## config.mk

```make
export PLATFORM = asap7
export DESIGN_NAME = instr_fetch_unit
export DESIGN_NICKNAME = d
export VERILOG_FILES = /design/src/rtl/cpu_pkg.sv /design/src/rtl/fetch_lat_ctr.sv /design/src/rtl/instr_fetch_unit.sv
export SDC_FILE = /design/constraint.sdc
export NUM_CORES = 1
export LEC_CHECK = 0
export BUFFER_PORTS_ARGS = -buffer_cell BUFx4_ASAP7_75t_R
export CORE_MARGIN = 1.5
export CORE_UTILIZATION = 50
export CORNER = TC
export DETAILED_ROUTE_END_ITERATION = 8
export GPL_ROUTABILITY_DRIVEN = 1
export PLACE_DENSITY_LB_ADDON = 0.15
export SLEW_MARGIN = 25
export SYNTH_ARGS = -nofsm -noshare
export SYNTH_HDL_FRONTEND = slang
export SYNTH_SLANG_ARGS = --single-unit
export TNS_END_PERCENT = 10
```

## constraint.sdc

```tcl
# times in ps, capacitances in fF
create_clock -name Clk -period 310 [get_ports Clk]
set_input_delay 62 -clock Clk [delete_from_list [all_inputs] [get_ports Clk]]
set_output_delay 62 -clock Clk [all_outputs]
set_load 1 [all_outputs]
```

## src/rtl/cpu_pkg.sv

```systemverilog
// Shared CPU definitions: instruction bus widths and the fetch FSM state type.
package cpu_pkg;
  localparam int INSTR_ADDR_W = 7;
  localparam int INSTR_DATA_W = 16;

  typedef enum logic [1:0] {IDLE, ISSUE, WAIT, CAPTURE} fetch_state_t;
endpackage

```

## src/rtl/fetch_lat_ctr.sv

```systemverilog
// Two-bit loadable down-counter that times the ROM latency wait; zero_o flags expiry.
module fetch_lat_ctr (
  input  logic       clk_i,
  input  logic       rst_i,
  input  logic       load_i,
  input  logic [1:0] load_val_i,
  input  logic       dec_i,
  output logic       zero_o
);
  logic [1:0] cnt_q, cnt_d;

  always_comb begin
    cnt_d = cnt_q;
    if (load_i)     cnt_d = load_val_i;
    else if (dec_i) cnt_d = cnt_q - 2'd1;
  end

  always_ff @(posedge clk_i or posedge rst_i) begin
    if (rst_i) cnt_q <= 2'd0;
    else       cnt_q <= cnt_d;
  end

  assign zero_o = (cnt_q == 2'd0);
endmodule

```

## src/rtl/instr_fetch_unit.sv

```systemverilog
// Instruction fetch: samples the PC on request, reads the synchronous ROM,
// loads IR and pulses pc_up so the PC advances.
module instr_fetch_unit
  import cpu_pkg::*;
#(
  parameter int ADDR_W  = INSTR_ADDR_W,
  parameter int DATA_W  = INSTR_DATA_W,
  parameter int ROM_LAT = 1
) (
  input  logic              Clk,
  input  logic              Clr,
  input  logic [ADDR_W-1:0] mem_addr,
  input  logic              fetch_req,
  input  logic              flush,
  output logic [ADDR_W-1:0] rom_addr,
  output logic              rom_rd,
  input  logic [DATA_W-1:0] rom_data,
  output logic [DATA_W-1:0] IR,
  output logic              ir_valid,
  output logic              pc_up,
  output logic              busy,
  output logic              last_fetch
);
  // state   | meaning
  // IDLE    | waiting for fetch_req (blocked during the pc_up cycle)
  // ISSUE   | rom_rd high, ROM samples rom_addr at the ending edge
  // WAIT    | remaining ROM latency, timed by fetch_lat_ctr
  // CAPTURE | rom_data valid, loaded into IR at the ending edge
  if (ROM_LAT < 1 || ROM_LAT > 4) begin : g_bad_lat
    $error("instr_fetch_unit: ROM_LAT must be within 1..4");
  end

  localparam logic [1:0] WAIT_LOAD = (ROM_LAT >= 2) ? 2'(ROM_LAT - 2) : 2'd0;

  fetch_state_t      state_q, state_d;
  logic [ADDR_W-1:0] rom_addr_q;
  logic [DATA_W-1:0] ir_q;
  logic              rom_rd_q, ir_valid_q, pc_up_q, last_fetch_q;
  logic              ctr_load, ctr_dec, ctr_zero;

  fetch_lat_ctr u_lat_ctr (
    .clk_i      (Clk),
    .rst_i      (Clr),
    .load_i     (ctr_load),
    .load_val_i (WAIT_LOAD),
    .dec_i      (ctr_dec),
    .zero_o     (ctr_zero)
  );

  always_comb begin
    state_d  = state_q;
    ctr_load = 1'b0;
    ctr_dec  = 1'b0;
    case (state_q)
      IDLE:    if (fetch_req && !pc_up_q) state_d = ISSUE;
      ISSUE: begin
        ctr_load = 1'b1;
        state_d  = (ROM_LAT == 1) ? CAPTURE : WAIT;
      end
      WAIT: begin
        if (ctr_zero) state_d = CAPTURE;
        else          ctr_dec = 1'b1;
      end
      CAPTURE: state_d = IDLE;
      default: state_d = IDLE;
    endcase
    if (flush) state_d = IDLE;
  end

  always_ff @(posedge Clk or posedge Clr) begin
    if (Clr) begin
      state_q      <= IDLE;
      rom_addr_q   <= '0;
      ir_q         <= '0;
      rom_rd_q     <= 1'b0;
      ir_valid_q   <= 1'b0;
      pc_up_q      <= 1'b0;
      last_fetch_q <= 1'b0;
    end else begin
      state_q  <= state_d;
      rom_rd_q <= (state_d == ISSUE);
      pc_up_q  <= 1'b0;
      if (state_q == IDLE && state_d == ISSUE) begin
        rom_addr_q   <= mem_addr;
        ir_valid_q   <= 1'b0;
        last_fetch_q <= 1'b0;
      end
      if (state_q == CAPTURE && !flush) begin
        ir_q         <= rom_data;
        ir_valid_q   <= 1'b1;
        pc_up_q      <= 1'b1;
        last_fetch_q <= &rom_addr_q;
      end
      if (flush) ir_valid_q <= 1'b0;
    end
  end

  assign rom_addr   = rom_addr_q;
  assign rom_rd     = rom_rd_q;
  assign IR         = ir_q;
  assign ir_valid   = ir_valid_q;
  assign pc_up      = pc_up_q;
  assign last_fetch = last_fetch_q;
  assign busy       = (state_q != IDLE) || pc_up_q;
endmodule
```

==> results of run 1 <==
cells in the final DEF (no fill, tap or decap), types with 2 or more instances in the layout:
cell type / instances
AO21x1: 3
BUFx2: 5
BUFx3: 4
BUFx4: 54
DFFASRHQNx1: 31
INVx1: 32
OA21x2: 23
OR2x2: 16
OR3x1: 2
OR4x1: 8
TIEHIx1: 31
critical path, delay by kind of cell, from the launching register on:
kind                   cells  cell delay [ps]
buffers and inverters      2               64
flip-flops                 1               65
AND/OR/NAND/NOR            1               27
logic make-up after synthesis:
family | Yosys count
other | 1
buffers and inverters | 38
flip-flops | 31
XOR/XNOR | 1
AO/OA/AOI/OAI | 29
AND/OR/NAND/NOR | 32
routing by layer:
layer,vias up,GRT usage
M1,559,-
M3,108,0.111
M5,0,0.0353
M6,0,0
M4,33,0.0335
M2,762,0.126
M7,-,0
stage by stage:
step / total power, mW / cell area (sq um)
2_1_floorplan: 0.355 / 21.5
3_3_place_gp: 0.467 / 28.2
3_5_place_dp: 0.471 / 28.2
4_1_cts: 0.548 / 29.0
5_1_grt: 0.563 / 29.0
6_report: 0.543 / 29.0
registers in the layout, indices dropped and copies added, names as in the netlist:
signal,flops
rom_addr,7
IR,16
rom_rd,1
pc_up,1
u_lat_ctr.cnt_q,2
last_fetch,1
state_q,2
ir_valid,1
layout make-up:
type	instances	area [sq um]
Clock buffer	7	0.744
Fill cell	219	10.2
Inverter	34	1.56
Multi-Input combinational cell	62	6.37
Sequential cell	31	11.8
Tap cell	46	1.34
Tie cell	31	1.36
Timing Repair Buffer	58	5.86
power by group through the flow:
stage	Clock, mW	Sequential [mW]	Combinational (mW)
2_1_floorplan	0	0.214	0.142
3_3_place_gp	0	0.210	0.257
3_5_place_dp	0	0.211	0.260
4_1_cts	0.0798	0.207	0.262
5_1_grt	0.0836	0.209	0.271
6_report	0.0785	0.207	0.258
worst max path at each step:
stage	end	slack, ps
floorplan	last_fetch	82
global placement	last_fetch	54
detailed placement	last_fetch	51
CTS	busy	41
global route	busy	35
finish	busy	42
synth_stat cells (2+ instances only):
master and n:
AO21x1 3, INVx1 32, OR2x2 16, OR4x1 8, OR3x1 2, DFFASRHQNx1 31, OA21x2 23, BUFx6f 3
==> impl_metrics.toml, run 1 <==
[cells_and_area]
utilization = 0.739
diodes = 0
final_cells = 269
nets = 250
drive_gt1_frac = 0.493
synthToLayoutAreaGrowth_pct = 43.2

[clock_tree]
insertion_delay_ps = 49
cts_tree = "done"
postCtsSetupBuffers = 0
numCtsBuffers = 5
cts_resized = 0
cts_max_level = 2
clk_pin_slew_ps = 28
clockBufferDepth = 2
cts_hold_buf = 0
clock-root-buffer = "BUFx2"
clock-sinks = 31

[setup_path]
critical_path_class = "register to primary output"
reg2reg_depth = 3
worst-path-max-fanout = 9
endpoint_kind = "primary output"
crit_start = "state_q[1]"
timing.rr.start = "state_q[1]"
critical_path_arrival_ps = 206
cp_cell_sequence = "BUFx3 -> NAND3x2 -> BUFx4"
max_stage_delay_ps = 65
cp.required_ps = 248
r2r_setup_slack_ps = 86
start_kind = "register"
crit_path_top_delay_cell = "DFFASRHQNx1"
reg2reg_to = "last_fetch"

[synthesis]
synth-seq-cells = 31
ys.warnings.count = 1
synth_area_sq_um = 20.2
synth_comb_area_leader = "simple AND/OR/NAND/NOR gates"
yosys.area_share.xor_xnor = 0.00793
synth_top_area_share = 0.581
synthCells = 132
synth_area_leader_cell = "DFFASRHQNx1"
synth_cell_types = 22
synth_fa_ha_area_frac = 0
synth_compound_area_frac = 0.148
synthSimpleGateAreaFrac = 0.159
synth_flop_cell = "DFFASRHQNx1"
async_flop_share = 1.00
synth_area_per_cell_sq_um = 0.153
synth.area.top_cells = "DFFASRHQNx1, OA21x2, INVx1"
ys_seq_area_frac = 0.581

[grt]
gr-total-overflow = 0
grt_usage = 0.0615
grt_pass1_vias = 1404
grt_max_degree = 32
grt_pass1_wl_um = 678

[sta]
relSlewSlack = 0.682
fin_crit_ps = 268
fin_skew_ps = 3.89
fin_crit_sh = 0.863
worst_slack_ps = 42.4
fmax_ghz = 3.74
finalSetupViolations = 0
whs_ps = 48.8
finalSetupTns_ps = 0
drv_slew = 0
final_hold_viol_count = 0
rsz0062_at_grt = "no"
worstMarginPinSlew_ps = 102

[drt]
wl_m2_um = 151
m3_length_um = 190
routed_wl_um = 423
routed.top_layer = "M5"
drtPass1Iterations = 3
vias_per_cell = 5.43
m4_length_um = 45
drc_errors = 0
drtIter0Drc = 27
antenna_left = 0
vias = 1462
wl_per_cell_um = 1.57

[place]
dp_cells = 262
dp_worst_setup_slack_ps = 51.4
routabilityCongestion = 0.494
io_buffers = 54
hpwl_um = 331

[die]
initial_core_util = 0.516
core-area_sq_um = 39.2
ios = 55
die-area_sq_um = 87.6
dieWidth_um = 9.36
row_count = 23
fp.dieH_um = 9.36

[pwr]
combPwrFrac = 0.475
netSwitchingPower_mw = 0.160
power.internal_mw = 0.383
peakVddDrop_mv = 5.67
swShare = 0.295
power.leakage_nw = 21.7
pwr-share-seq = 0.380
clockPowerShare = 0.144
cellPowerDensity_mw_per_mm2 = 18700

[run_status]
status = "complete, no violations"

[job]
maxCapViolations = 0

[hold_path]
hp-class = "input pin to asynchronous set/reset pin"
Note: power is estimated with default switching activity, not from simulation.
==> run 2, diff against run 1 <==
Settings changed: CAP_MARGIN from default to 40, CORE_ASPECT_RATIO from default to 1.5, TNS_END_PERCENT 10 to 5.
==> impl_metrics.toml, run 2 (synthesis gave the netlist of run 1 again) <==
[run_status]
status = "complete, no violations"

[die]
fp.dieH_um = 10.8
ios = 55
row_count = 28
die-area_sq_um = 88.4
initial_core_util = 0.522
core-area_sq_um = 38.8
dieWidth_um = 8.19

[setup_path]
cp_cell_sequence = "NAND3x2 -> BUFx4"
reg2reg_depth = 4
reg2reg_to = "IR[1]"
critical_path_arrival_ps = 213
endpoint_kind = "primary output"
worst-path-max-fanout = 9
crit_path_top_delay_cell = "DFFASRHQNx1"
critical_path_class = "register to primary output"
max_stage_delay_ps = 88
start_kind = "register"
r2r_setup_slack_ps = 62
timing.rr.start = "state_q[1]"
cp.required_ps = 248

[clock_tree]
postCtsSetupBuffers = 0
clockBufferDepth = 2
cts_tree = "done"
clk_pin_slew_ps = 27
cts_hold_buf = 0
numCtsBuffers = 5
insertion_delay_ps = 49
cts_resized = 0
cts_max_level = 2
clock-sinks = 31
clock-root-buffer = "BUFx2"

[cells_and_area]
fill_cells = 218
diodes = 0
final_common_cell = "BUFx4"
nets = 249
largest_reg_flops = 16
final_cell_mix = "BUFx4, INVx1, DFFASRHQNx1, TIEHIx1, OA21x2"
drive_gt1_frac = 0.489
synthToLayoutAreaGrowth_pct = 42.7
stdcell_area_sq_um = 28.9

[sta]
fmax_ghz = 3.64
finalSetupViolations = 0
fin_crit_ps = 275
drv_slew = 0
finalSetupTns_ps = 0
rsz0062_at_grt = "no"
final_hold_viol_count = 0
fin_skew_ps = 4.11
fin_crit_sh = 0.886
worstMarginPinSlew_ps = 98.1
relSlewSlack = 0.693

[drt]
vias = 1471
drc_errors = 0
routed_wl_um = 432
drtIter0Drc = 28
vias_per_cell = 5.31
wl_per_cell_um = 1.56
drtPass1Iterations = 3
antenna_left = 0

[pwr]
cellPowerDensity_mw_per_mm2 = 17900
combPwrFrac = 0.488
netSwitchingPower_mw = 0.158
power.internal_mw = 0.360
pwr-share-seq = 0.406
power.leakage_nw = 21.1
swShare = 0.305
clockPowerShare = 0.106
peakVddDrop_mv = 6.24

[hold_path]
hp-class = "input pin to asynchronous set/reset pin"

[place]
placed_area_sq_um = 28.4
io_buffers = 54
hpwl_um = 342
routabilityCongestion = 0.524

[grt]
grt_pass1_vias = 1483
gr-total-overflow = 0
grt_pass1_wl_um = 699
grt_usage = 0.0627
grt_max_degree = 32

[job]
maxCapViolations = 0
-- run 2: layout make-up --
type                            instances  area (sq um)  area share
Sequential cell                        31          11.8       0.407
Multi-Input combinational cell         62          6.37       0.221
Timing Repair Buffer                   57          5.77       0.200
Tap cell                               56          1.63      0.0565
Inverter                               34          1.56      0.0540
Tie cell                               31          1.36      0.0469
Clock buffer                            6         0.437      0.0151
-- run 2: critical path, delay by kind of cell (launching register included) --
family	cells	cell delay [ps]
DFF	1	88
buffers and inverters	1	35
and+or+nand+nor	1	40
-- run 2: power by group through the flow --
stage / Combinational (mW) / Sequential [mW] / Clock [mW]
after detailed placement: 0.254 / 0.214 / 0
after floorplan: 0.142 / 0.214 / 0
after global placement: 0.251 / 0.213 / 0
final: 0.252 / 0.210 / 0.0549
after global routing: 0.266 / 0.213 / 0.0590
after CTS: 0.256 / 0.210 / 0.0551
-- run 2: how the worst max path moves through the flow --
stage,cells past startpoint,endpoint,slack (ps),startpoint
global placement,4,last_fetch,62,flush
CTS,2,busy,35,state_q[1]
detailed placement,4,last_fetch,60,flush
global route,2,busy,25,state_q[1]
finish,2,busy,35,state_q[1]
floorplan,4,last_fetch,82,state_q[0]
-- run 2: routing by layer --
layer | track usage | up-vias | wire length, um
M7 | 0 | - | 0
M6 | 0 | 0 | 0
M5 | 0.0279 | 0 | 27
M4 | 0.0263 | 35 | 41
M3 | 0.133 | 94 | 217
M2 | 0.118 | 786 | 145
M1 | - | 556 | -
-- run 2: through the flow --
stage	power, mW	hold WS [ps]	std cells	util	worst slack [ps]
after floorplan	0.355	58.0	162	-	82.4
after global placement	0.464	60.3	271	0.733	62.3
after detailed placement	0.468	62.9	271	0.733	60.2
after CTS	0.521	51.2	277	0.745	34.5
after global routing	0.538	48.0	277	0.745	25.2
final	0.517	48.4	277	0.745	35.2
